## src/rtl/mux_dff_pipe.sv

```systemverilog
// mux_dff_pipe: WIDTH-bit, DEPTH-stage elastic register pipeline.
// Each stage is a mux-hold register: it either loads its upstream word or
// recirculates its own output. Valid/ready flow control collapses bubbles
// and stalls the whole chain when the consumer holds off.
//
// Ports:
//   clk        rising-edge clock
//   rst_n      async active-low reset (all stages invalid, data=RESET_VAL)
//   in_valid   producer has a word on in_data
//   in_ready   pipeline accepts in_data this cycle (combinational from out_ready)
//   in_data    input word
//   out_valid  last stage holds a valid word
//   out_ready  consumer takes out_data this cycle
//   out_data   last stage data
//   occupancy  registered count of valid stages
//   flush      sync clear of all valid bits (only with MUX_PIPE_FLUSH_EN)
//
// Optional feature macro: MUX_PIPE_FLUSH_EN adds the flush input.

// One pipeline stage: a D register whose next value comes from a 2:1 mux
// (upstream word vs. own output).
module mux_dff_stage #(
    parameter int              WIDTH     = 8,
    parameter logic [WIDTH-1:0] RESET_VAL = '0
) (
    input  logic             clk,
    input  logic             rst_n,
    input  logic             load,
    input  logic             clr,
    input  logic             up_vld,
    input  logic [WIDTH-1:0] up_data,
    output logic             vld,
    output logic [WIDTH-1:0] data
);
    logic [WIDTH-1:0] data_nxt;
    logic             vld_nxt;

    // Hold mux: without load the register sees its own output.
    assign data_nxt = (load && !clr) ? up_data : data;
    assign vld_nxt  = clr ? 1'b0 : (load ? up_vld : vld);

    always_ff @(posedge clk or negedge rst_n) begin
        if (!rst_n) begin
            vld  <= 1'b0;
            data <= RESET_VAL;
        end else begin
            vld  <= vld_nxt;
            data <= data_nxt;
        end
    end
endmodule

module mux_dff_pipe #(
    parameter int               WIDTH     = 8,
    parameter int               DEPTH     = 4,
    parameter logic [WIDTH-1:0] RESET_VAL = '0,
    localparam int              OCC_W     = $clog2(DEPTH + 1)
) (
    input  logic             clk,
    input  logic             rst_n,
    input  logic             in_valid,
    output logic             in_ready,
    input  logic [WIDTH-1:0] in_data,
    output logic             out_valid,
    input  logic             out_ready,
    output logic [WIDTH-1:0] out_data,
`ifdef MUX_PIPE_FLUSH_EN
    input  logic             flush,
`endif
    output logic [OCC_W-1:0] occupancy
);
    logic [DEPTH-1:0]            vld_pipe;
    logic [DEPTH-1:0][WIDTH-1:0] data_pipe;
    logic [DEPTH-1:0]            adv;
    logic [DEPTH-1:0]            load;
    logic                        flush_act;
    logic                        push;
    logic                        pop;

`ifdef MUX_PIPE_FLUSH_EN
    assign flush_act = flush;
`else
    assign flush_act = 1'b0;
`endif

    // Advance ripples back from the consumer: a stage may move on if the
    // next stage is empty or itself moving on.
    assign adv[DEPTH-1] = out_ready;
    genvar i;
    generate
        for (i = 0; i < DEPTH - 1; i++) begin : g_adv
            assign adv[i] = !vld_pipe[i+1] || adv[i+1];
        end

        for (i = 0; i < DEPTH; i++) begin : g_stage
            // An empty stage always loads, which is what closes bubbles.
            assign load[i] = !vld_pipe[i] || adv[i];
            if (i == 0) begin : g_head
                mux_dff_stage #(.WIDTH(WIDTH), .RESET_VAL(RESET_VAL)) u_stage (
                    .clk     (clk),
                    .rst_n   (rst_n),
                    .load    (load[i]),
                    .clr     (flush_act),
                    .up_vld  (in_valid),
                    .up_data (in_data),
                    .vld     (vld_pipe[i]),
                    .data    (data_pipe[i])
                );
            end else begin : g_body
                mux_dff_stage #(.WIDTH(WIDTH), .RESET_VAL(RESET_VAL)) u_stage (
                    .clk     (clk),
                    .rst_n   (rst_n),
                    .load    (load[i]),
                    .clr     (flush_act),
                    .up_vld  (vld_pipe[i-1]),
                    .up_data (data_pipe[i-1]),
                    .vld     (vld_pipe[i]),
                    .data    (data_pipe[i])
                );
            end
        end
    endgenerate

    assign in_ready  = load[0] && !flush_act;
    assign out_valid = vld_pipe[DEPTH-1];
    assign out_data  = data_pipe[DEPTH-1];

    assign push = in_valid && in_ready;
    assign pop  = out_valid && out_ready;

    // Registered count; equals the number of set valid bits at all times.
    always_ff @(posedge clk or negedge rst_n) begin
        if (!rst_n) begin
            occupancy <= '0;
        end else if (flush_act) begin
            occupancy <= '0;
        end else if (push && !pop) begin
            occupancy <= occupancy + OCC_W'(1);
        end else if (pop && !push) begin
            occupancy <= occupancy - OCC_W'(1);
        end
    end
endmodule

```

## config.mk

```make
export PLATFORM = asap7
export DESIGN_NAME = mux_dff_pipe
export DESIGN_NICKNAME = d
export VERILOG_FILES = /design/src/rtl/mux_dff_pipe.sv
export SDC_FILE = /design/constraint.sdc
export NUM_CORES = 1
export LEC_CHECK = 0
export BUFFER_PORTS_ARGS = -buffer_cell BUFx2_ASAP7_75t_R
export CAP_MARGIN = 5
export CELL_PAD_IN_SITES_DETAIL_PLACEMENT = 0
export CELL_PAD_IN_SITES_GLOBAL_PLACEMENT = 2
export CORE_AREA = 0.8 0.8 8.5 8.7
export CORNER = BC
export CTS_BUF_LIST = BUFx8_ASAP7_75t_R
export CTS_CLUSTER_DIAMETER = 15
export DETAILED_ROUTE_END_ITERATION = 8
export DIE_AREA = 0 0 9.3 9.5
export PLACE_DENSITY = 0.88
export SYNTH_ARGS = -nofsm -noshare
export SYNTH_HDL_FRONTEND = slang
export SYNTH_SLANG_ARGS = --single-unit
```

## constraint.sdc

```tcl
# times in ps, capacitances in fF
create_clock -name clk -period 405 [get_ports clk]
set_input_delay 40.5 -clock clk [delete_from_list [all_inputs] [get_ports clk]]
set_output_delay 40.5 -clock clk [all_outputs]
set_load 2 [all_outputs]
```

# Word-level counts from Yosys, hierarchy flattened
# Cells that the tools add are included.
# totals
reg_bits	39
inputBits	12
output_inout_bits	13
wordCells	28
# op_classes
n_addsub	2
muxes	2
n_reduce_logical	15
# op_table
operator	count
logical NOT 1 bit	6
2-to-1 mux 3 bit	2
logical AND 1 bit	4
logical OR 1 bit	4
adder 3 x 1 -> 3 bit (second input constant)	1
subtractor 3 x 1 -> 3 bit (second input constant)	1
nonzero test 2 bit	1

# Longest topological paths before layout
# Gate-level depths: netlist (run 1).
# depth
ltp_word	10
depth_mapped	9
mapped_depth_nobuf	7

# Cells and area by module
# From an unflattened synthesis (run 1), not the netlist that was laid out.
# hier_totals
hier_cells	198
area_unflattened_um2	27.994
# modules_own_cells
mod	instances	cells_per_inst	area_per_inst_um2	seq_area_each_um2
mux_dff_stage	4	41	6.036	3.412
mux_dff_pipe	1	34	3.849	1.137

# Least setup slack after synthesis (run 1)
# No wires, ideal clock.
# synth_path
path_kind	register to register
startpoint	register g_stage[2].g_body.u_stage.vld
endpoint	register occupancy[2]
setup_time_ps	15.3
arrival_time_ps	207.0
path_slack_ps	182.7
stages_incl_launch_ff	10
path_buffers	2
synth_period_minus_slack_ps	222.3
cell_sequence	DFFASRHQNx1 BUFx6f OR5x1 BUFx6f OA211x2 INVx1 FAx1 AND4x1 AO21x1 XNOR2x1
# synth_between
elab_chain_cells	8
word_cells_on_any_way	10
cone_classes	1 x mux; 9 x reduce/logical
# synth_rtl
item	line_no	source
start: declaration	32	output logic vld,
start signal: assignment	47	vld <= vld_nxt;
logical NOT 1 bit *	92	assign adv[i] = !vld_pipe[i+1] || adv[i+1];
logical OR 1 bit * (2 in series)	92	
logical OR 1 bit *	97	assign load[i] = !vld_pipe[i] || adv[i];
logical AND 1 bit *	128	assign push = in_valid && in_ready;
logical NOT 1 bit	139	end else if (pop && !push) begin
logical AND 1 bit	139	
nonzero test 2 bit (no source line)	-	
end signal: assignment	138	occupancy <= occupancy + OCC_W'(1);
end signal: assignment	140	occupancy <= occupancy - OCC_W'(1);
end: declaration	70	output logic [OCC_W-1:0] occupancy
# Mark *: on every way between the ends. The rest lies on a longest branch, timed or not.
# A chain may end at the register's enable or synchronous reset.

# Worst setup path after layout (run 1)
# Ends and elaborated chain as after synthesis.

==> flow_metrics.py, run 1 <==
metrics = {
    "global_routing": {
        "grt-ovfl-total": 0,
        "grt.total_usage_pct": 5.180,
        "grt_pass1_wl_um": 575,
        "grt_max_degree": 40,
        "grt_pass1_vias": 1287,
    },
    "logic_synthesis": {
        "syn_inst": 157,
        "ys_seq_area_share_pct": 58.14,
        "yosysWarnings": 1,
        "ys_ff_latch": 39,
        "synth_area_um2": 25.43,
        "syn_avg_cell_area_um2": 0.1620,
        "synth.distinct_cells": 23,
    },
    "sta": {
        "setup_viol": 0,
        "fin_crit_ps": 286.3,
        "clock_skew_ps": 1.411,
        "tns_ps": 0,
        "max_freq_mhz": 3493,
        "tightest_slew_ps": 124.8,
        "finalHoldWorstSlack_ps": 17.67,
        "rsz0062_at_grt": "no",
        "max-slew-margin-rel_pct": 61.00,
        "hold_viol": 0,
        "drv_slew": 0,
        "post-route-period-util_pct": 70.70,
        "setup_ws_ps": 118.7,
    },
    "critical_path": {
        "cp_slowest_stage_delay_ps": 81,
        "crit_fanout": 19,
        "cp.required_ps": 426,
        "worst-setup-path-type": "register to register",
        "start_kind": "register",
        "arrival_ps": 307,
        "end_kind": "register",
        "crit_slowest_cell": "OR5x1",
        "crit_path_cell_trace": "OR5x1 > OA211x2 > INVx1 > FAx1 > AND4x1 > AO21x1 > XNOR2x1",
    },
    "route": {
        "routedWlPerCell_um": 1.242,
        "vias": 1385,
        "wl_m4_um": 25,
        "drt-pass1-iter-count": 2,
        "wirelength_m2_um": 131,
        "drtIter0Drc": 11,
        "drc": 0,
        "via_per_inst": 5.149,
        "top_layer_used": "M5",
        "drt-total-wl_um": 334,
        "drt.antenna.violating_nets": 0,
        "wl_m3_um": 167,
    },
    "floorplanning": {
        "coreArea_um2": 60.04,
        "dieArea_um2": 88.35,
        "ios": 25,
        "rows": 29,
        "die_w_um": 9.300,
        "die_y_um": 9.500,
        "start_util_pct": 42.35,
    },
    "cts": {
        "clock_sinks": 39,
        "h-tree-depth": 2,
        "cts_hold_buf": 0,
        "cts_resized": 0,
        "cts_buffer_depth": 2,
        "cts_tree": "done",
        "cts_root_buf": "BUFx8",
        "cts_made_buffers": 5,
        "clk_pin_slew_worst_paths_ps": 11,
        "cts_setup_buffers": 0,
        "clock_latency_ps": 35,
    },
    "placement": {
        "place_inst": 263,
        "hpwl_um": 259,
        "dp_slack_ps": 118.6,
        "io_buffers": 24,
        "gp_congestion": 0.5113,
        "dpl_cell_area_um2": 29.36,
    },
    "finish": {
        "drive_above_1_share_pct": 27.49,
        "fin_nets": 225,
        "antenna-diode-count": 0,
        "mostFrequentLayoutCells": "DFFASRHQNx1, TIEHIx1, BUFx2, INVx1",
        "finalInstanceArea_um2": 30.28,
        "stdcell_count": 269,
        "syn_to_final_growth_pct": 19.09,
    },
    "outcome": {
        "status": "finished clean",
    },
    "pwr": {
        "leakage_nw": 13.02,
        "power_density_nw_per_um2": 13710,
        "vdd_ir_drop_max_mv": 2.346,
    },
    "flow_run": {
        "cap_violations": 0,
    },
    "hold_path": {
        "hp-class": "input pin to register",
    },
}
[registers in the layout, summed over array words and instances, names as in the netlist]
| register | count |
|---|---|
| g_stage.g_body.u_stage.data | 24 |
| g_stage.g_body.u_stage.vld | 3 |
| occupancy | 3 |
| g_stage.g_head.u_stage.data | 8 |
| g_stage.g_head.u_stage.vld | 1 |
[worst paths after layout]
kind	from	endpoint	slack, ps	cells after the start
worst min register to register	g_stage[0].g_head.u_stage.vld	g_stage[1].g_body.u_stage.vld	39	1
worst max register to register	g_stage[2].g_body.u_stage.vld	occupancy[2]	119	7
max in group asynchronous	rst_n	g_stage[3].g_body.u_stage.data[7]	354	1
worst max-delay path	g_stage[2].g_body.u_stage.vld	occupancy[2]	119	7
min in group asynchronous	rst_n	occupancy[0]	26	1
worst min-delay path	in_data[7]	g_stage[0].g_head.u_stage.data[7]	18	2
[final cells by class]
cell class | instances | area (um2)
flip-flops and latches | 39 | 14.78
inverters | 17 | 0.7436
repair buffers | 24 | 1.750
clock buffers | 5 | 0.8748
tie cells | 39 | 1.706
well taps | 58 | 1.691
fillers | 312 | 29.76
multi-input cells | 86 | 8.690
clock inverters | 1 | 0.04374
[routing by layer]
metal / up-vias / GRT usage [%]
M2: 757 / 10.62
M5: 0 / 1.806
M7: - / 0
M6: 0 / 0
M3: 57 / 10.34
M1: 556 / -
M4: 15 / 2.668
[kinds of logic (layout without fill, tap and decap cells)]
logic type	after synthesis	after routing	share of synthesized area (%)
AND/OR/NAND/NOR	46	46	16.28
flip-flops	39	39	58.14
AO/OA/AOI/OAI	37	37	15.77
buffers and inverters	31	47	7.511
XOR/XNOR	2	2	1.319
adder cells (fa/ha/maj)	1	1	0.8028
other	1	39	0.1720
[synthesized netlist by cell type, drive strengths merged]
cell       count  area, um2
DFFASRHQN     39      14.78
INV           17     0.7436
AND2          16      1.400
AOI21         16      1.866
BUF           14      1.166
NAND2         12      1.050
NOR2          10     0.8748
AO21           9     0.7873
OA21           9     0.9185
OR3            3     0.2624
XNOR2          2     0.3353
AND3           1    0.08748
AND4           1     0.1021
AOI211         1     0.1750
FA             1     0.2041
NOR3           1     0.1604
OA211          1     0.1166
OA33           1     0.1458
OR2            1    0.08748
OR5            1     0.1166
TIEHI          1    0.04374
[worst max-delay path: cells and delay by family, from the launching register on]
family,cells,cell delay [ps]
xor gates and xnor gates,1,9
adders and majority gates,1,17
and+or+nand+nor,2,99
DFF,1,60
buffers and inverters,1,11
AOI/OAI and AO/OA,2,74
[where the power goes]
| part | total (mW) | internal [mW] | switching [mW] |
|---|---|---|---|
| registers | 0.196 | 0.175 | 0.0218 |
| clock network | 0.100 | 0.0565 | 0.0435 |
| logic | 0.119 | 0.0582 | 0.0604 |
| total | 0.415 | 0.289 | 0.126 |
[metrics by stage]
step / util (%) / power (mW)
CTS: 50.44 / 0.4188
floorplan: - / 0.3004
detailed placement: 48.91 / 0.3191
finish: 50.44 / 0.4151
global placement: 48.91 / 0.3168
global route: 50.44 / 0.4317
Note: power is estimated with default switching activity, not from simulation.
==> inputs of run 2 (changes only) <==
Settings changed: CORE_AREA 0.8 0.8 8.5 8.7 to 0.8 0.8 9.2 9.4, DIE_AREA 0 0 9.3 9.5 to 0 0 10 10.2, PLACE_DENSITY 0.88 to 0.79.
Clock period 405 ps to 260 ps, I/O delays scaled along.
==> run 2 against run 1 <==
Compared with the run above: setup slack lost 70 ps; via count shrank 1.5%; combinational power grew 56%; clock power grew 95%; count of clock-buffer cells in the layout grew 2; largest cell class unchanged; critical path depth is the same; sequential share of layout area shrank 1.0 points.
==> flow_metrics.py, run 2 (synthesis results as in run 1) <==
metrics = {
    "cts": {
        "cts_buffer_depth": 2,
        "h-tree-depth": 2,
        "cts_setup_buffers": 0,
        "clock_latency_ps": 36,
        "clock_sinks": 39,
        "cts_tree": "done",
        "cts_made_buffers": 5,
        "cts_resized": 0,
        "cts_root_buf": "BUFx8",
        "cts_hold_buf": 0,
        "clk_pin_slew_worst_paths_ps": 12,
    },
    "global_routing": {
        "grt_max_degree": 40,
        "grt_pass1_vias": 1383,
        "grt_pass1_wl_um": 597,
        "grt-ovfl-total": 0,
        "grt.total_usage_pct": 4.625,
    },
    "route": {
        "drt-pass1-iter-count": 2,
        "routedWlPerCell_um": 1.191,
        "drt-total-wl_um": 330,
        "wl_m4_um": 16,
        "drc": 0,
        "wirelength_m2_um": 157,
        "via_per_inst": 4.924,
        "vias": 1364,
        "drt.antenna.violating_nets": 0,
        "drtIter0Drc": 22,
        "wl_m3_um": 143,
    },
    "pwr": {
        "vdd_ir_drop_max_mv": 4.630,
        "leakage_nw": 13.51,
        "p_total_uw": 685.7,
        "power_density_nw_per_um2": 22170,
    },
    "sta": {
        "max-slew-margin-rel_pct": 61.60,
        "post-route-period-util_pct": 81.18,
        "tns_ps": 0,
        "setup_viol": 0,
        "drv_slew": 0,
        "setup_ws_ps": 48.95,
        "clock_skew_ps": 1.959,
        "max_freq_mhz": 4738,
        "fin_crit_ps": 211.1,
        "finalHoldWorstSlack_ps": 2.037,
        "hold_viol": 0,
        "rsz0062_at_grt": "no",
        "tightest_slew_ps": 122.9,
    },
    "critical_path": {
        "startpoint": "g_stage[1].g_body.u_stage.vld",
        "crit_slowest_cell": "DFFASRHQNx1",
        "worst-setup-path-type": "register to register",
        "crit_fanout": 5,
        "cp_slowest_stage_delay_ps": 54,
        "worst-path-buf-inv": 1,
        "crit_family": "simple AND/OR/NAND/NOR gates",
        "reg2reg_to": "occupancy[2]",
        "crit_path_cell_trace": "OR5x1 > OA211x2 > INVx1 > FAx1 > AND4x1 > AO21x1 > XNOR2x1",
        "start_kind": "register",
        "arrival_ps": 232,
        "end_kind": "register",
        "ff2ff_setup_slack_ps": 49,
        "r2r_start": "g_stage[1].g_body.u_stage.vld",
        "cp.required_ps": 281,
        "rr_worst_depth": 7,
    },
    "floorplanning": {
        "start_util_pct": 36.30,
        "ios": 25,
        "die_y_um": 10.20,
        "dieArea_um2": 102.0,
        "rows": 31,
        "die_w_um": 10,
        "coreArea_um2": 70.06,
    },
    "placement": {
        "gp_congestion": 0.4997,
        "dpl_cell_area_um2": 29.66,
        "io_buffers": 24,
        "place_inst": 269,
        "dp_slack_ps": 51.59,
        "hpwl_um": 246.2,
    },
    "finish": {
        "top_regs": "g_stage.g_body.u_stage.data x24, g_stage.g_head.u_stage.data x8",
        "fin_nets": 227,
        "fin_util_pct": 44.14,
        "stdcell_count": 277,
        "largest_reg_flops": 24,
        "drive_above_1_share_pct": 28.84,
        "antenna-diode-count": 0,
        "syn_to_final_growth_pct": 21.61,
        "top_register": "g_stage.g_body.u_stage.data",
        "finalInstanceArea_um2": 30.92,
        "mostFrequentLayoutCells": "DFFASRHQNx1, TIEHIx1, BUFx2, INVx1",
    },
    "hold_path": {
        "min_from": "in_data[4]",
        "hp-class": "input pin to register",
        "min_to": "g_stage[0].g_head.u_stage.data[4]",
        "hold_depth": 2,
    },
    "outcome": {
        "status": "finished clean",
    },
    "flow_run": {
        "cap_violations": 0,
    },
}
[run 2: power breakdown]
part / switching (mW) / leakage (nW) / internal, mW / total, mW
clock: 0.0726 / 1.08 / 0.122 / 0.195
combinational: 0.0947 / 7.70 / 0.0916 / 0.186
sequential: 0.0329 / 4.73 / 0.272 / 0.305
[run 2: worst max-delay path by stage]
stage,cells past startpoint,to,slack (ps)
3_3_place_gp,7,occupancy[2],54
6_report,7,occupancy[2],49
4_1_cts,7,occupancy[2],50
5_1_grt,7,occupancy[2],42
2_1_floorplan,9,occupancy[2],38
3_5_place_dp,7,occupancy[2],52
[run 2: area by class of cell]
cell class | count | area, um2
inverters | 17 | 0.7436
clock buffers | 7 | 1.225
well taps | 62 | 1.808
tie cells | 39 | 1.706
multi-input cells | 86 | 8.690
fillers | 382 | 39.13
repair buffers | 26 | 1.925
clock inverters | 1 | 0.04374
flip-flops and latches | 39 | 14.78
[run 2: worst reg2reg max path, delay by kind of cell, from the launching register on]
family	cells	stage delay (ps)
adder cells (fa/ha/maj)	1	17
AND/OR/NAND/NOR	2	57
buffers and inverters	1	11
XOR/XNOR	1	9
AO/OA/AOI/OAI	2	49
flip-flops	1	54
[run 2: routing by layer]
metal | up-vias | GRT usage, % | share of wire [%]
M7 | - | 0 | 0
M6 | 0 | 0 | 0
M5 | 0 | 2.260 | 3.9
M4 | 14 | 1.443 | 4.8
M3 | 37 | 7.961 | 43
M2 | 751 | 11.26 | 48
M1 | 562 | - | -
==> inputs of run 3 (changes only) <==
Settings changed: ABC_AREA from default to 1, CORE_AREA 0.8 0.8 9.2 9.4 to 0.8 0.8 9.4 9.6, DIE_AREA 0 0 10 10.2 to 0 0 10.2 10.4.
Clock period 260 ps to 185 ps, I/O delays scaled along.
==> run 3 against run 2 <==
Compared with the run above: the run now ends with negative setup slack unresolved; core utilization rose by 0.73 points; count of clock-buffer cells in the layout fell by 2; sequential cell count did not move; routed wire length rose by 3.6%.
==> flow_metrics.py, run 3 <==
metrics = {
    "pwr": {
        "p_comb_share_pct": 31.8,
        "p_total_uw": 973.7,
        "vdd_ir_drop_max_mv": 5.972,
        "power_density_nw_per_um2": 29250,
        "p_sw_share_pct": 34.12,
        "p_seq_share_pct": 42.5,
        "clock_power_share_pct": 25.6,
        "leakage_nw": 13.54,
        "p_switching_uw": 332.2,
        "power.internal_uw": 641.5,
    },
    "logic_synthesis": {
        "syn_avg_cell_area_um2": 0.1555,
        "synth_flop_cell": "DFFASRHQNx1",
        "yosysTopAreaCellShare_pct": 56.27,
        "synthTopCellsByArea": "DFFASRHQNx1, NOR2x1, AO21x1, OAI21x1, INVx1",
        "ys_ff_latch": 39,
        "synth_area_um2": 26.27,
        "synthArstFlopShare_pct": 100.0,
        "syn_inst": 169,
        "yosysWarnings": 1,
        "synthTopCellsByCount": "DFFASRHQNx1, INVx1, NOR2x1",
        "synth.distinct_cells": 19,
        "ys_seq_area_share_pct": 56.27,
        "synth_top_cell_by_area": "DFFASRHQNx1",
        "synth_most_common_cell": "DFFASRHQNx1",
    },
    "route": {
        "via_per_inst": 4.788,
        "wl_m3_um": 153,
        "wirelength_m2_um": 157,
        "drt-total-wl_um": 342,
        "drtIter0Drc": 43,
        "wl_m4_um": 20,
        "drt.antenna.violating_nets": 0,
        "routedWlPerCell_um": 1.096,
        "drt-pass1-iter-count": 2,
        "vias": 1494,
        "drc": 0,
    },
    "placement": {
        "hpwl_um": 245,
        "io_buffers": 24,
        "gp_congestion": 0.5351,
        "place_inst": 294,
    },
    "floorplanning": {
        "die_w_um": 10.20,
        "rows": 32,
        "coreArea_um2": 74.18,
        "die_y_um": 10.40,
        "start_util_pct": 35.42,
        "ios": 25,
        "dieArea_um2": 106.1,
    },
    "sta": {
        "setup_viol": 3,
        "setup_ws_ps": -7.625,
        "hold_viol": 0,
        "fin_crit_ps": 192.6,
        "tightest_slew_ps": 125.5,
        "tns_ps": -15.10,
        "finalHoldWorstSlack_ps": 4.919,
        "post-route-period-util_pct": 104.1,
        "max_freq_mhz": 5191,
        "clock_skew_ps": 1.844,
        "rsz0062_at_grt": "yes",
        "max-slew-margin-rel_pct": 60.79,
        "drv_slew": 0,
    },
    "critical_path": {
        "r2r_start": "g_stage[3].g_body.u_stage.vld",
        "crit_fanout": 2,
        "arrival_ps": 216,
        "ff2ff_setup_slack_ps": -8,
        "rr_worst_depth": 10,
        "cp.required_ps": 209,
        "startpoint": "g_stage[3].g_body.u_stage.vld",
        "end_kind": "register",
        "worst-setup-path-type": "register to register",
        "start_kind": "register",
        "reg2reg_to": "occupancy[2]",
    },
    "cts": {
        "cts_made_buffers": 5,
        "clock_sinks": 39,
        "cts_buffer_depth": 2,
        "clock_latency_ps": 37,
        "cts_tree": "done",
        "h-tree-depth": 2,
        "clk_pin_slew_worst_paths_ps": 13,
        "cts_root_buf": "BUFx8",
    },
    "hold_path": {
        "hp-class": "input pin to register",
        "hold_depth": 3,
        "min_from": "out_ready",
        "min_to": "g_stage[3].g_body.u_stage.vld",
    },
    "finish": {
        "stdcell_count": 312,
        "mostFrequentLayoutCells": "DFFASRHQNx1, TIEHIx1, BUFx2, INVx1, NOR2x1",
        "fin_nets": 260,
        "drive_above_1_share_pct": 28.23,
        "syn_to_final_growth_pct": 26.69,
        "fin_util_pct": 44.87,
        "top_register": "g_stage.g_body.u_stage.data",
        "largest_reg_flops": 24,
        "top_regs": "g_stage.g_body.u_stage.data x24, g_stage.g_head.u_stage.data x8",
        "antenna-diode-count": 0,
    },
    "global_routing": {
        "grt_pass1_vias": 1408,
        "grt_pass1_wl_um": 610,
        "grt-ovfl-total": 0,
        "grt.total_usage_pct": 4.561,
        "grt_max_degree": 40,
    },
    "flow_run": {
        "cap_violations": 0,
    },
    "outcome": {
        "violations": "negative setup slack",
        "status": "finished, violations left",
    },
}
-- run 3: changes by cell type after synthesis, sizes merged, moves of 2 or more --
cell / delta
AO21: +24
NOR2: +18
XNOR2: -2
INV: +11
OA21: -9
AOI21: -12
AND2: -16
NAND2: -5
OR3: -3
OAI21: +11
XOR2: +2
-- run 3: cells by family after synthesis --
| group | share of synthesized area, % |
|---|---|
| xor gates and xnor gates | 1.221 |
| other | 0.1665 |
| buffers and inverters | 9.212 |
| AOI/OAI and AO/OA | 18.09 |
| and+or+nand+nor | 14.26 |
| DFF | 56.27 |
| adders and majority gates | 0.7769 |
-- run 3: repair_timing --
item,CTS,global route
hold buffers,9,0
pin swaps,2,0
hold endpoints to repair,9,0
resized for setup,1,0
setup endpoints to repair,3,7
setup buffers,1,0
-- run 3: cell type report --
cell class / count / area [um2]
Sequential cell: 39 / 14.78
Fill cell: 400 / 40.90
Clock buffer: 5 / 0.8748
Clock inverter: 3 / 0.2333
Multi-Input combinational cell: 88 / 9.025
Inverter: 28 / 1.239
Tap cell: 64 / 1.866
Timing Repair Buffer: 46 / 3.558
Tie cell: 39 / 1.706
-- run 3: critical path, stage by stage, from the launching register on --
cell	delay (ps)
DFFASRHQNx1	49
NOR2x2	13
NAND2x2	13
NOR2x2	9
AOI21x1	13
NAND2x1	10
FAx1	20
INVx1	17
AOI21x1	16
NOR3x1	12
NOR2x1	8
-- run 3: worst max path at each step --
stage                    to  depth (start not counted)  slack, ps
2_1_floorplan  occupancy[2]                         10        -48
3_3_place_gp   occupancy[2]                         10         -7
3_5_place_dp   occupancy[2]                         11         -9
4_1_cts        occupancy[2]                         11         -8
5_1_grt        occupancy[2]                         11        -18
6_report       occupancy[2]                         10         -8
-- run 3: metrics by stage --
step	area, um2	worst slack, ps
floorplan	27.94	-47.95
global placement	31.42	-6.939
detailed placement	31.42	-8.701
CTS	33.29	-7.867
global route	33.29	-17.61
finish	33.29	-7.625
-- run 3: power by group through the flow --
stage / Combinational (mW) / Clock (mW) / Sequential (mW)
after global placement: 0.305 / 0 / 0.420
after floorplan: 0.252 / 0 / 0.416
after global routing: 0.329 / 0.262 / 0.418
after CTS: 0.314 / 0.252 / 0.415
final: 0.310 / 0.250 / 0.414
after detailed placement: 0.307 / 0 / 0.421
-- run 3: routing by layer --
layer  up-vias  share of wire, %  track usage (%)
M1         628                 -                -
M7           -                 0                0
M5           0               3.2            2.032
M4          11               5.8            1.770
M3          38                45            7.849
M2         817                46            11.11
M6           0                 0                0
